**src/rtl/param_rx_pkg.sv**
```systemverilog
// Shared types and constants for the parameter RX frame writer.
package param_rx_pkg;
    typedef enum logic [1:0] {
        ST_HUNT,
        ST_LEN,
        ST_PAYLOAD,
        ST_CSUM
    } rx_state_t;

    localparam logic [7:0] SYNC_BYTE_DEF = 8'hA5;
    localparam int         LEN_W         = 8;
    localparam int         RAM_AW        = 11;

    function automatic logic [7:0] sat_inc8(input logic [7:0] v);
        return (v == 8'hFF) ? v : v + 8'd1;
    endfunction
endpackage

```
**src/rtl/param_rx_word_packer.sv**
```systemverilog
// Packs bytes LSB-first into 32-bit words; word_ready/word_dat are valid combinationally
// in the cycle the 4th byte of a word is presented, so the caller can register the write.
module param_rx_word_packer (
    input  logic        clk,
    input  logic        rst,
    input  logic        clr,
    input  logic        byte_vld,
    input  logic [7:0]  byte_dat,
    output logic [31:0] word_dat,
    output logic        word_ready
);
    logic [23:0] shreg;
    logic [1:0]  byte_cnt;

    always_ff @(posedge clk or posedge rst) begin
        if (rst) begin
            shreg    <= '0;
            byte_cnt <= '0;
        end else if (clr) begin
            byte_cnt <= '0;
        end else if (byte_vld) begin
            shreg    <= {byte_dat, shreg[23:8]};
            byte_cnt <= byte_cnt + 2'd1;
        end
    end

    assign word_dat   = {byte_dat, shreg};
    assign word_ready = byte_vld && (byte_cnt == 2'd3);
endmodule

```
**src/rtl/param_rx_frame_writer.sv**
```systemverilog
// Framed byte-stream receiver writing 32-bit words to RX RAM s2; write one cycle after 4th byte,
// commit one cycle after CSUM; never backpressures. Ping-pong banking with PARAM_RX_PINGPONG_EN.
module param_rx_frame_writer
    import param_rx_pkg::*;
#(
    parameter int         TIMEOUT_CYC = 1000,
    parameter logic [7:0] SYNC_BYTE   = SYNC_BYTE_DEF
) (
    input  logic                clk_clk,
    input  logic                reset_reset,
    input  logic [7:0]          rx_data,
    input  logic                rx_valid,
    output logic                rx_ready,
    output logic [RAM_AW-1:0]   ram_s2_address,
    output logic                ram_s2_chipselect,
    output logic                ram_s2_clken,
    output logic                ram_s2_write,
    output logic [31:0]         ram_s2_writedata,
    output logic [3:0]          ram_s2_byteenable,
    output logic                loop_gpio,
    output logic [LEN_W-1:0]    frame_words,
    output logic                frame_bank,
    output logic [7:0]          err_count,
    output logic                busy
);
    localparam int TW = (TIMEOUT_CYC > 1) ? $clog2(TIMEOUT_CYC) : 1;

    rx_state_t        state, state_nxt;
    logic             run;
    logic [LEN_W-1:0] len;
    logic [LEN_W-1:0] word_idx;
    logic [7:0]       sum;
    logic [TW-1:0]    tmo_cnt;
    logic             wbank;
    logic             accept, timeout, commit, frame_err;
    logic             pk_vld, pk_ready;
    logic [31:0]      pk_word;

    assign rx_ready     = run;
    assign ram_s2_clken = run;
    assign accept       = rx_valid && rx_ready;
    assign busy         = (state != ST_HUNT);
    assign timeout      = busy && !accept && (tmo_cnt == TW'(TIMEOUT_CYC - 1));
    assign pk_vld       = accept && (state == ST_PAYLOAD);

    param_rx_word_packer u_packer (
        .clk        (clk_clk),
        .rst        (reset_reset),
        .clr        (state != ST_PAYLOAD),
        .byte_vld   (pk_vld),
        .byte_dat   (rx_data),
        .word_dat   (pk_word),
        .word_ready (pk_ready)
    );

    always_ff @(posedge clk_clk or posedge reset_reset) begin
        if (reset_reset) state <= ST_HUNT;
        else             state <= state_nxt;
    end

    always_comb begin
        state_nxt = state;
        commit    = 1'b0;
        frame_err = 1'b0;
        if (timeout) begin
            state_nxt = ST_HUNT;
            frame_err = 1'b1;
        end else begin
            case (state)
                ST_HUNT:    if (accept && rx_data == SYNC_BYTE) state_nxt = ST_LEN;
                ST_LEN: begin
                    if (accept) begin
                        if (rx_data == 8'h00) begin
                            state_nxt = ST_HUNT;
                            frame_err = 1'b1;
                        end else begin
                            state_nxt = ST_PAYLOAD;
                        end
                    end
                end
                ST_PAYLOAD: if (pk_ready && word_idx == len - 8'd1) state_nxt = ST_CSUM;
                ST_CSUM: begin
                    if (accept) begin
                        state_nxt = ST_HUNT;
                        if ((sum + rx_data) == 8'h00) commit    = 1'b1;
                        else                          frame_err = 1'b1;
                    end
                end
                default:    state_nxt = ST_HUNT;
            endcase
        end
    end

    always_ff @(posedge clk_clk or posedge reset_reset) begin
        if (reset_reset) begin
            run               <= 1'b0;
            len               <= '0;
            word_idx          <= '0;
            sum               <= '0;
            tmo_cnt           <= '0;
            ram_s2_address    <= '0;
            ram_s2_chipselect <= 1'b0;
            ram_s2_write      <= 1'b0;
            ram_s2_writedata  <= '0;
            ram_s2_byteenable <= 4'h0;
            loop_gpio         <= 1'b0;
            frame_words       <= '0;
            err_count         <= '0;
        end else begin
            run               <= 1'b1;
            ram_s2_write      <= pk_ready;
            ram_s2_chipselect <= pk_ready;
            ram_s2_byteenable <= {4{pk_ready}};
            // Inter-byte gap counter only matters while a frame is open
            if (!busy || accept) tmo_cnt <= '0;
            else                 tmo_cnt <= tmo_cnt + 1'b1;
            if (state == ST_LEN && accept) begin
                len      <= rx_data;
                word_idx <= '0;
                sum      <= rx_data;
            end
            if (pk_vld) sum <= sum + rx_data;
            if (pk_ready) begin
                ram_s2_address   <= {wbank, 2'b00, word_idx};
                ram_s2_writedata <= pk_word;
                word_idx         <= word_idx + 8'd1;
            end
            if (commit) begin
                frame_words <= len;
                loop_gpio   <= ~loop_gpio;
            end
            if (frame_err) err_count <= sat_inc8(err_count);
        end
    end

`ifdef PARAM_RX_PINGPONG_EN
    // Receive into the bank opposite the last committed frame
    always_ff @(posedge clk_clk or posedge reset_reset) begin
        if (reset_reset) begin
            wbank      <= 1'b0;
            frame_bank <= 1'b0;
        end else begin
            if (state == ST_HUNT && accept && rx_data == SYNC_BYTE) wbank <= ~frame_bank;
            if (commit) frame_bank <= wbank;
        end
    end
`else
    assign wbank      = 1'b0;
    assign frame_bank = 1'b0;
`endif
endmodule

```
**config.mk**
```make
export PLATFORM = ihp-sg13g2
export DESIGN_NAME = param_rx_frame_writer
export DESIGN_NICKNAME = d
export VERILOG_FILES = /design/src/rtl/param_rx_pkg.sv /design/src/rtl/param_rx_word_packer.sv /design/src/rtl/param_rx_frame_writer.sv
export SDC_FILE = /design/constraint.sdc
export NUM_CORES = 1
export LEC_CHECK = 0
export ABC_AREA = 1
export BUFFER_PORTS_ARGS = -buffer_cell sg13g2_buf_4
export CAP_MARGIN = 10
export CORE_MARGIN = 35
export CORE_UTILIZATION = 60
export CTS_BUF_LIST = sg13g2_buf_8
export DETAILED_ROUTE_END_ITERATION = 6
export PLACE_DENSITY = 0.85
export SYNTH_ARGS = -nofsm -noshare
export SYNTH_HDL_FRONTEND = slang
export SYNTH_SLANG_ARGS = --single-unit
```
**constraint.sdc**
```tcl
create_clock -name clk_clk -period 5.9 [get_ports clk_clk]
set_input_delay 0.885 -clock clk_clk [delete_from_list [all_inputs] [get_ports clk_clk]]
set_output_delay 0.885 -clock clk_clk [all_outputs]
set_load 0.1 [all_outputs]
```
==> results.cfg, run 1 <==
[outcome]
status = finished with violations
violations = max-fanout violations

[worst_hold_path]
min_path_cells = 1
hold_class = flip-flop to flip-flop

[logic_synthesis]
synth_area_mm2 = 0.0102
synth_cell_types = 31
yosysSeqAreaShare_pct = 57.9
syn_inst = 634
yosys_register_bits = 121
yosys_warnings = 1
avgSynthCellArea_um2 = 16.1

[critical_path]
worstPathArrival_ns = 2.39
r2r_cells = 14
cpPeakStageDelay_ns = 0.17
cp_max_fo = 8
cp.required_ns = 6.06
startpoint_type = primary input
crit_path_end_kind = flip-flop
criticalPathCategory = primary input to flip-flop
critPathBufInv = 4
crit_path_frequent_cell = nand2_2
crit_family = simple AND/OR/NAND/NOR gates
ff2ff_setup_slack_ns = 4.13
worstSetupPathDepth = 15
crit_chain = buf_4 -> inv_2 -> nand2_2 -> a21oi_2 -> nand2_2 -> nand3_1 -> nand2_2 -> xor2_1 -> nand2b_1 -> nor2_1 -> nor2b_2 -> nand3_1 -> buf_1 -> buf_1 -> o21ai_1
slowest_stage = nand3_1

[drt]
wl_per_cell_um = 25.5
drt_first_pass_iters = 4
drcViolationCount = 0
viasPerCell = 5.92
ant_nets = 0
routed_wl_mm = 19.9
vias = 4631
drt_iter0_drc = 244

[pwr]
switchingPower_uw = 715
power.share.clock_pct = 31.3
powerDensity_mw_per_mm2 = 229
p_leak_nw = 336
p_comb_share_pct = 18.6
seqPwrFrac_pct = 50.1
p_int_mw = 2.15
switching_share_pct = 24.9
peakVddDrop_mv = 3.70

[timing]
slew_headroom_pct = 86.3
skew_ns = 0.00608
drv_fanout = 1
rsz0062_at_grt = false
tns_ns = 0
layout_min_cycle_time_ns = 2.23
drv_slew = 0
hold_viol = 0
min_period_over_period_pct = 37.8
fmaxAchievable_mhz = 449
worst_slew_pin_slew_ns = 0.345
finalSetupViolations = 0

[clocking]
cts_buffers = 49
post-cts-setup-buffers = 0
cts_sinks = 121
postCtsResizedCells = 0
cts_tree = built
insertion_delay_ns = 0.30
h-tree-depth = 5
cts_buffer_depth = 3
holdBufCountCts = 0
cts.clk_slew.worst_paths_ns = 0.02
cts_root_buf = buf_8

[grt]
grt_pass1_wl_mm = 31.2
grt_max_degree = 17
grt_pass1_vias = 4781
grt-ovfl-total = 0
antenna_found_initial = 0
grt_util_all_layers_pct = 6.66

[final_layout]
top_register = ram_s2_writedata
area_growth_pct = 22.6
largest_register_ffs = 32
design_area_mm2 = 0.0125
multi_input_area_mm2 = 0.00345
drive_gt1_share_pct = 20.6
reg_top3 = ram_s2_writedata: 32 flops, u_packer.shreg: 24 flops, tmo_cnt: 10 flops
final_core_util_pct = 77.3
fin_nets = 788
insertedDiodeCount = 0
nFillCells = 629
ff_latch_area_mm2 = 0.00593

[placed_design]
io_buffers = 76
dp_hpwl_mm = 15.0
dpl-instance-area_mm2 = 0.0114
globalplace.congestion = 0.526

[die]
die_x_um = 201
ios = 81
taps = 0
dieArea_mm2 = 0.0402
core-area_mm2 = 0.0162
initial_core_util_pct = 63.1
die_h_um = 201
rows = 33

[job]
maxCapViolCount = 0
power by group through the flow:
stage	logic (mW)	registers [mW]	clock network, mW
floorplan	0.323	1.52	0
global placement	0.506	1.44	0
detailed placement	0.527	1.44	0
CTS	0.533	1.44	0.899
global route	0.582	1.45	0.944
finish	0.533	1.44	0.899
per-stage QoR:
stage,worst slack (ns),power (mW),instances,hold WS (ns)
floorplan,2.73,1.84,637,0.246
global placement,3.45,1.94,726,0.259
detailed placement,3.39,1.97,726,0.262
CTS,3.70,2.87,782,0.269
global route,3.50,2.97,782,0.282
finish,3.67,2.87,782,0.268
kinds of logic after synthesis:
kind of cell | share of synthesized area [%]
AO/OA/AOI/OAI | 9.26
XOR/XNOR | 3.55
buffers and inverters | 8.16
flip-flops | 57.9
other | 0.142
AND/OR/NAND/NOR | 21.0
final cells by class:
class                           count  share of cell area, %
Clock inverter                      7                  0.304
Tie cell                            5                  0.289
Timing Repair Buffer              124                   11.6
Multi-Input combinational cell    388                   27.5
Inverter                           88                   3.86
Clock buffer                       49                   9.21
Sequential cell                   121                   47.2
synth_stat cells:
| master | n | area [um^2] |
|---|---|---|
| nor4_2 | 1 | 21.8 |
| nor4_1 | 2 | 21.8 |
| and3_1 | 1 | 12.7 |
| a21oi_2 | 1 | 14.5 |
| inv_2 | 3 | 21.8 |
| or2_1 | 1 | 9.07 |
| tiehi | 1 | 7.26 |
| buf_1 | 29 | 210 |
| o21ai_1 | 53 | 481 |
| buf_16 | 1 | 45.4 |
| xnor2_1 | 14 | 203 |
| nand2_1 | 95 | 689 |
| buf_8 | 3 | 70.8 |
| nand2_2 | 26 | 283 |
| inv_1 | 85 | 463 |
| dfrbpq_1 | 121 | 5930 |
| a21o_1 | 2 | 25.4 |
| a21oi_1 | 47 | 426 |
| nor2b_2 | 1 | 12.7 |
| nor3_2 | 2 | 32.7 |
| xor2_1 | 11 | 160 |
| nor3_1 | 18 | 163 |
| nand4_1 | 2 | 21.8 |
| nor2b_1 | 4 | 36.3 |
| tielo | 1 | 7.26 |
| buf_4 | 1 | 14.5 |
| nor2_2 | 2 | 21.8 |
| nor2_1 | 74 | 537 |
| buf_2 | 1 | 9.07 |
| nand2b_1 | 3 | 27.2 |
| nand3_1 | 28 | 254 |
routing by layer:
metal | vias to the layer above | part of all wire [%] | GRT usage, % | routed length [um]
Metal5 | - | 0 | 0 | 0
Metal1 | 2373 | - | - | -
Metal3 | 118 | 43 | 10.3 | 8520
Metal4 | 0 | 3.2 | 0 | 643
Metal2 | 2140 | 54 | 17.0 | 10800
worst paths after layout:
kind | from | end
min in group asynchronous | reset_reset | sum[4]
setup / recovery | rx_data[1] | frame_words[4]
hold reg to reg | tmo_cnt[0] | tmo_cnt[0]
max in group asynchronous | reset_reset | ram_s2_writedata[31]
setup reg to reg | sum[1] | frame_words[4]
hold / removal | tmo_cnt[0] | tmo_cnt[0]
worst reg2reg max path: cells and delay by family, from the launching register on:
family | cells | stage delay (ns)
DFF | 1 | 0.19
AOI/OAI and AO/OA | 2 | 0.21
and+or+nand+nor | 8 | 0.75
xor gates and xnor gates | 1 | 0.12
buffers and inverters | 3 | 0.37
cell usage in the layout, fill, tap and decap left out:
| master | count |
|---|---|
| dfrbpq_1 | 121 |
| or2_1 | 1 |
| nand3_1 | 28 |
| nor4_1 | 2 |
| tielo | 4 |
| nand2b_1 | 3 |
| xnor2_1 | 14 |
| nand2_2 | 26 |
| nor2b_2 | 1 |
| nand2_1 | 95 |
| nor2_1 | 74 |
| a21o_1 | 2 |
| xor2_1 | 11 |
| nor2_2 | 2 |
| inv_2 | 3 |
| nor3_2 | 2 |
| nor3_1 | 18 |
| buf_4 | 76 |
| a21oi_1 | 47 |
| tiehi | 1 |
| and3_1 | 1 |
| nand4_1 | 2 |
| inv_1 | 92 |
| buf_8 | 49 |
| a21oi_2 | 1 |
| nor2b_1 | 4 |
| nor4_2 | 1 |
| buf_1 | 48 |
| o21ai_1 | 53 |
Power figures use the tool's default switching activity.
==> run 2, diff against run 1 <==
CORE_UTILIZATION = 53   (was 60)
PLACE_DENSITY = 0.8   (was 0.85)
clock period = 1.9 ns   (was 5.9 ns; I/O delays follow)
==> results.cfg, run 2 (synthesized netlist as in run 1, its figures left out) <==
[drt]
wl_metal3_mm = 8.54
drcViolationCount = 0
wl_metal2_mm = 10.6
viasPerCell = 5.72
drt_first_pass_iters = 4
drt_iter0_drc = 236
routed_wl_mm = 19.6
vias = 4485
ant_nets = 0
wl_metal4_um = 495
wl_per_cell_um = 25.0

[die]
die_h_um = 209
ios = 81
dieArea_mm2 = 0.0437
die_x_um = 209
taps = 0
core-area_mm2 = 0.0189
rows = 36
initial_core_util_pct = 54.2

[grt]
globalRoute.busiestLayer = Metal2
grt_util_all_layers_pct = 5.96
antenna_found_initial = 0
grt_pass1_vias = 4628
grt_pass1_wl_mm = 30.5
grt_use_metal4_pct = 0.136
use_metal2_pct = 14.7
globalRoutemetal3Util_pct = 9.51
grt-ovfl-total = 0
grt_max_degree = 17

[timing]
slew_headroom_pct = 86.0
worst_slew_pin_slew_ns = 0.350
fin_ws_ns = 0.214
fmaxAchievable_mhz = 593
layout_min_cycle_time_ns = 1.69
rsz0062_at_grt = false
finalSetupViolations = 0
tns_ns = 0
hold_viol = 0
min_period_over_period_pct = 88.7
drv_slew = 0
skew_ns = 0.00596
drv_fanout = 1

[final_layout]
area_growth_pct = 23.0
drive_gt1_share_pct = 21.0
fin_nets = 790
reg_top3 = ram_s2_writedata: 32 flops, u_packer.shreg: 24 flops, tmo_cnt: 10 flops
layout_common_cells = 121 x dfrbpq_1, 95 x nand2_1, 91 x inv_1, 76 x buf_4, 74 x nor2_1
final_core_util_pct = 66.7
design_area_mm2 = 0.0126
top_register = ram_s2_writedata
final_common_cell = dfrbpq_1
insertedDiodeCount = 0
largest_register_ffs = 32

[critical_path]
startpoint_type = flip-flop
cp_max_fo = 8
worstPathArrival_ns = 1.86
criticalPathCategory = flip-flop to flip-flop
cp.required_ns = 2.08
crit_path_end_kind = flip-flop

[clocking]
insertion_delay_ns = 0.30
cts_tree = built
cts_sinks = 121
cts_root_buf = buf_8
cts.clk_slew.worst_paths_ns = 0.02
cts_buffers = 49
postCtsResizedCells = 0
h-tree-depth = 5
cts_buffer_depth = 3
post-cts-setup-buffers = 0
holdBufCountCts = 0

[pwr]
p_leak_nw = 488
p_int_mw = 6.69
switchingPower_mw = 2.17
powerDensity_mw_per_mm2 = 704
switching_share_pct = 24.5
peakVddDrop_mv = 13.5
p_comb_share_pct = 18.6
seqPwrFrac_pct = 50.3
power.share.clock_pct = 31.1

[placed_design]
dpl_worst_slack_ns = 0.0742
globalplace.congestion = 0.532
dpl-instance-area_mm2 = 0.0114
io_buffers = 76
dp_hpwl_mm = 15.1

[outcome]
violations = max-fanout violations
status = finished with violations

[worst_hold_path]
hold_class = primary input to flip-flop

[job]
maxCapViolCount = 0
## run 2: worst max-delay path, stage by stage (launching register included)
cell and delay [ns]:
dfrbpq_1 0.21, nand2_2 0.08, inv_2 0.03, a21oi_2 0.06, nand2_2 0.04, nand3_1 0.12, nand2_2 0.07, nand2_2 0.05
nand2_2 0.05, nand2_2 0.05, nand2_2 0.05, xor2_1 0.14, nor2b_2 0.06, nand2_2 0.05, nand2_2 0.05, nand2_2 0.07
buf_1 0.18, nand3_1 0.13, nand2_2 0.06
## run 2: metrics by stage
step                instances  power [mW]  hold slack, ns
floorplan                 637        5.70           0.246
global placement          728        6.04           0.258
detailed placement        728        6.12           0.277
CTS                       784        8.90           0.160
global route              784        9.22           0.165
finish                    784        8.86           0.171
## run 2: area by class of cell
type                       count  area, um^2
clock inverter                 7        38.1
timing repair buffer         126        1490
tie                            5        36.3
sequential                   121        5930
fill                         894        6290
clock buffer                  49        1160
multi-input combinational    388        3450
inverter                      88         486
## run 2: routing by layer
metal | up-vias | part of all wire (%)
Metal2 | 2027 | 54
Metal3 | 74 | 43
Metal4 | 0 | 2.5
Metal5 | - | 0
Metal1 | 2384 | -
## run 2: power by group through the flow
stage	clock, mW	sequential [mW]	combinational (mW)
detailed placement	0	4.48	1.64
floorplan	0	4.70	1.00
finish	2.75	4.46	1.65
global route	2.91	4.50	1.81
CTS	2.79	4.46	1.65
global placement	0	4.46	1.58
## run 2: worst paths after layout
kind | startpoint | end | slack [ns] | depth (start not counted)
hold / removal | rx_data[1] | u_packer.shreg[17] | 0.17 | 3
hold reg to reg | u_packer.shreg[11] | u_packer.shreg[3] | 0.29 | 2
max in group asynchronous | reset_reset | len[6] | 1.05 | 5
min in group asynchronous | reset_reset | ram_s2_address[4] | 0.27 | 2
setup reg to reg | sum[0] | err_count[0] | 0.21 | 18
setup / recovery | sum[0] | err_count[0] | 0.21 | 18
==> run 3, diff against run 2 <==
CORE_UTILIZATION = 58   (was 53)
PLACE_DENSITY = 0.83   (was 0.8)
SYNTH_HIERARCHICAL = 1   (was default)
clock period = 1.6 ns   (was 1.9 ns; I/O delays follow)
==> results.cfg, run 3 <==
[critical_path]
crit_path_frequent_cell = nand3_1
crit_chain = nor2_2 -> nand3_1 -> nand2b_2 -> xnor2_1 -> o21ai_1 -> a221oi_1 -> nand3_1 -> nand3_1 -> nand3_1 -> o21ai_1
crit_path_end_kind = flip-flop
criticalPathCategory = flip-flop to flip-flop
cp.required_ns = 1.75
worstPathArrival_ns = 1.76
critPathBufInv = 0
cp_max_fo = 3
cpPeakStageDelay_ns = 0.20
slowest_stage = nand3_1
startpoint_type = flip-flop
crit_family = simple AND/OR/NAND/NOR gates

[logic_synthesis]
yosysSeqAreaShare_pct = 58.6
post-synth-top-area-cell = dfrbpq_1
synth_top_area_share_pct = 58.6
synth_cell_types = 32
synth_area_mm2 = 0.0101
yosys_warnings = 4
syn_inst = 581
avgSynthCellArea_um2 = 17.4
yosys_register_bits = 121
synth_most_common_cell = dfrbpq_1
ys_top_cells_by_count = 121 x dfrbpq_1, 95 x nand2_1, 65 x inv_1
synth-main-ff-cell = dfrbpq_1
synth_top_cells_by_area = dfrbpq_1 59%, nand2_1 6.8%, mux2_1 5.9%, o21ai_1 3.9%, inv_1 3.5%

[final_layout]
largest_register_ffs = 32
design_area_mm2 = 0.0129
final_common_cell = dfrbpq_1
fin_nets = 767
layout_common_cells = 112 x dfrbpq_1, 93 x nand2_1, 79 x buf_4, 70 x buf_1, 67 x inv_1
drive_gt1_share_pct = 24.2
final_core_util_pct = 75.8
nFillCells = 646
top_register = ram_s2_writedata
area_growth_pct = 27.2
insertedDiodeCount = 0
reg_top3 = ram_s2_writedata: 32 flops, u_packer/shreg: 24 flops, tmo_cnt: 10 flops

[timing]
drv_slew = 0
min_period_over_period_pct = 101
finalSetupViolations = 1
skew_ns = 0.00647
fin_ws_ns = -0.00924
fmaxAchievable_mhz = 621
hold_viol = 0
slew_headroom_pct = 86.8
rsz0062_at_grt = true
layout_min_cycle_time_ns = 1.61
drv_fanout = 1
worst_slew_pin_slew_ns = 0.331

[clocking]
cts_buffers = 49
h-tree-depth = 5
cts_sinks = 121
cts_root_buf = buf_8
cts_tree = built
holdBufCountCts = 0
insertion_delay_ns = 0.30
cts.clk_slew.worst_paths_ns = 0.02
cts_buffer_depth = 3

[grt]
antenna_found_initial = 0
grt_max_degree = 17
grt_util_all_layers_pct = 6.46
grt-ovfl-total = 0
grt_pass1_wl_mm = 30.8
grt_pass1_vias = 4436

[drt]
routed_wl_mm = 20.3
drt_first_pass_iters = 4
ant_nets = 0
drcViolationCount = 0
drt_iter0_drc = 209
viasPerCell = 5.94
wl_per_cell_um = 26.6
vias = 4535

[outcome]
status = finished with violations
violations = max-fanout violations, negative setup slack

[die]
dieArea_mm2 = 0.0408
initial_core_util_pct = 59.6
die_h_um = 202
die_x_um = 202
taps = 0
ios = 81
core-area_mm2 = 0.0170
rows = 34

[pwr]
peakVddDrop_mv = 7.23
p_leak_nw = 373
powerDensity_mw_per_mm2 = 788

[placed_design]
io_buffers = 76
dp_hpwl_mm = 15.2
globalplace.congestion = 0.535
dpl-instance-area_mm2 = 0.0115

[worst_hold_path]
hold_class = primary input to flip-flop

[job]
maxCapViolCount = 0
==> run 3: cell types whose count changed after synthesis, sizes merged, moves of 4 or more <==
| cell | delta |
|---|---|
| a21oi | -24 |
| inv | -22 |
| mux2 | +33 |
| nand2 | -5 |
| nor2 | -28 |
| nor3 | -4 |
| o21ai | -10 |
==> run 3: power breakdown <==
| part | internal [mW] | total (mW) | switching (mW) |
|---|---|---|---|
| Sequential | 4.88 | 5.15 | 0.273 |
| Clock | 2.25 | 3.29 | 1.04 |
| Combinational | 0.638 | 1.70 | 1.06 |
| Total | 7.77 | 10.1 | 2.37 |
==> run 3: through the flow <==
| step | worst slack (ns) | cells | TNS [ns] | power, mW | hold slack (ns) |
|---|---|---|---|---|---|
| after floorplan | 0.00866 | 584 | 0 | 6.26 | 0.246 |
| after global placement | 0.00133 | 695 | 0 | 6.62 | 0.258 |
| after detailed placement | -0.0513 | 696 | -0.560 | 6.73 | 0.265 |
| after CTS | 0.00329 | 754 | 0 | 10.0 | 0.124 |
| after global routing | -0.121 | 763 | -0.596 | 10.5 | 0.120 |
| final | -0.00924 | 763 | -0.00924 | 10.1 | 0.142 |
==> run 3: metal layers <==
metal	up-vias	wire length [um]	track usage [%]
Metal5	-	24	0
Metal1	2312	-	-
Metal2	2058	11200	16.9
Metal4	2	816	0.147
Metal3	163	8270	9.59
==> run 3: final timing paths <==
check	end	from	depth (start not counted)	slack, ns
worst min register to register	tmo_cnt[0]	tmo_cnt[0]	1	0.27
min in group asynchronous	ram_s2_writedata[18]	reset_reset	2	0.23
worst max register to register	state[0]	len[0]	10	-0.009
max in group asynchronous	frame_words[3]	reset_reset	4	0.89
worst min-delay path	u_packer/shreg[19]	rx_data[3]	3	0.14
worst max-delay path	state[0]	len[0]	10	-0.009
==> run 3: layout make-up <==
cell class	count	area (um^2)	area share, %
tie	5	36.3	0.282
clock buffer	49	1160	8.98
clock inverter	9	49.0	0.381
sequential	121	5940	46.2
inverter	66	377	2.93
timing repair buffer	156	1760	13.7
multi-input combinational	357	3540	27.5
==> run 3: repair_timing <==
action	in CTS	in global routing
endpoints found under the setup margin	0	44
setup buffers	0	9
resized for setup	0	18
==> run 3: kinds of logic (layout without fill, tap and decap cells) <==
family | count (synthesis) | in the layout | share of synthesized area, %
xor gates and xnor gates | 25 | 25 | 3.59
other | 2 | 5 | 0.143
buffers and inverters | 101 | 280 | 6.62
AOI/OAI and AO/OA | 70 | 70 | 6.39
DFF | 121 | 121 | 58.6
muxes | 33 | 33 | 5.92
and+or+nand+nor | 229 | 229 | 18.7
==> run 3: worst register-to-register path: cells and delay by family, from the launching register on <==
kind	cells	stage delay [ns]
AO/OA/AOI/OAI	3	0.35
XOR/XNOR	1	0.14
flip-flops	1	0.19
AND/OR/NAND/NOR	6	0.79
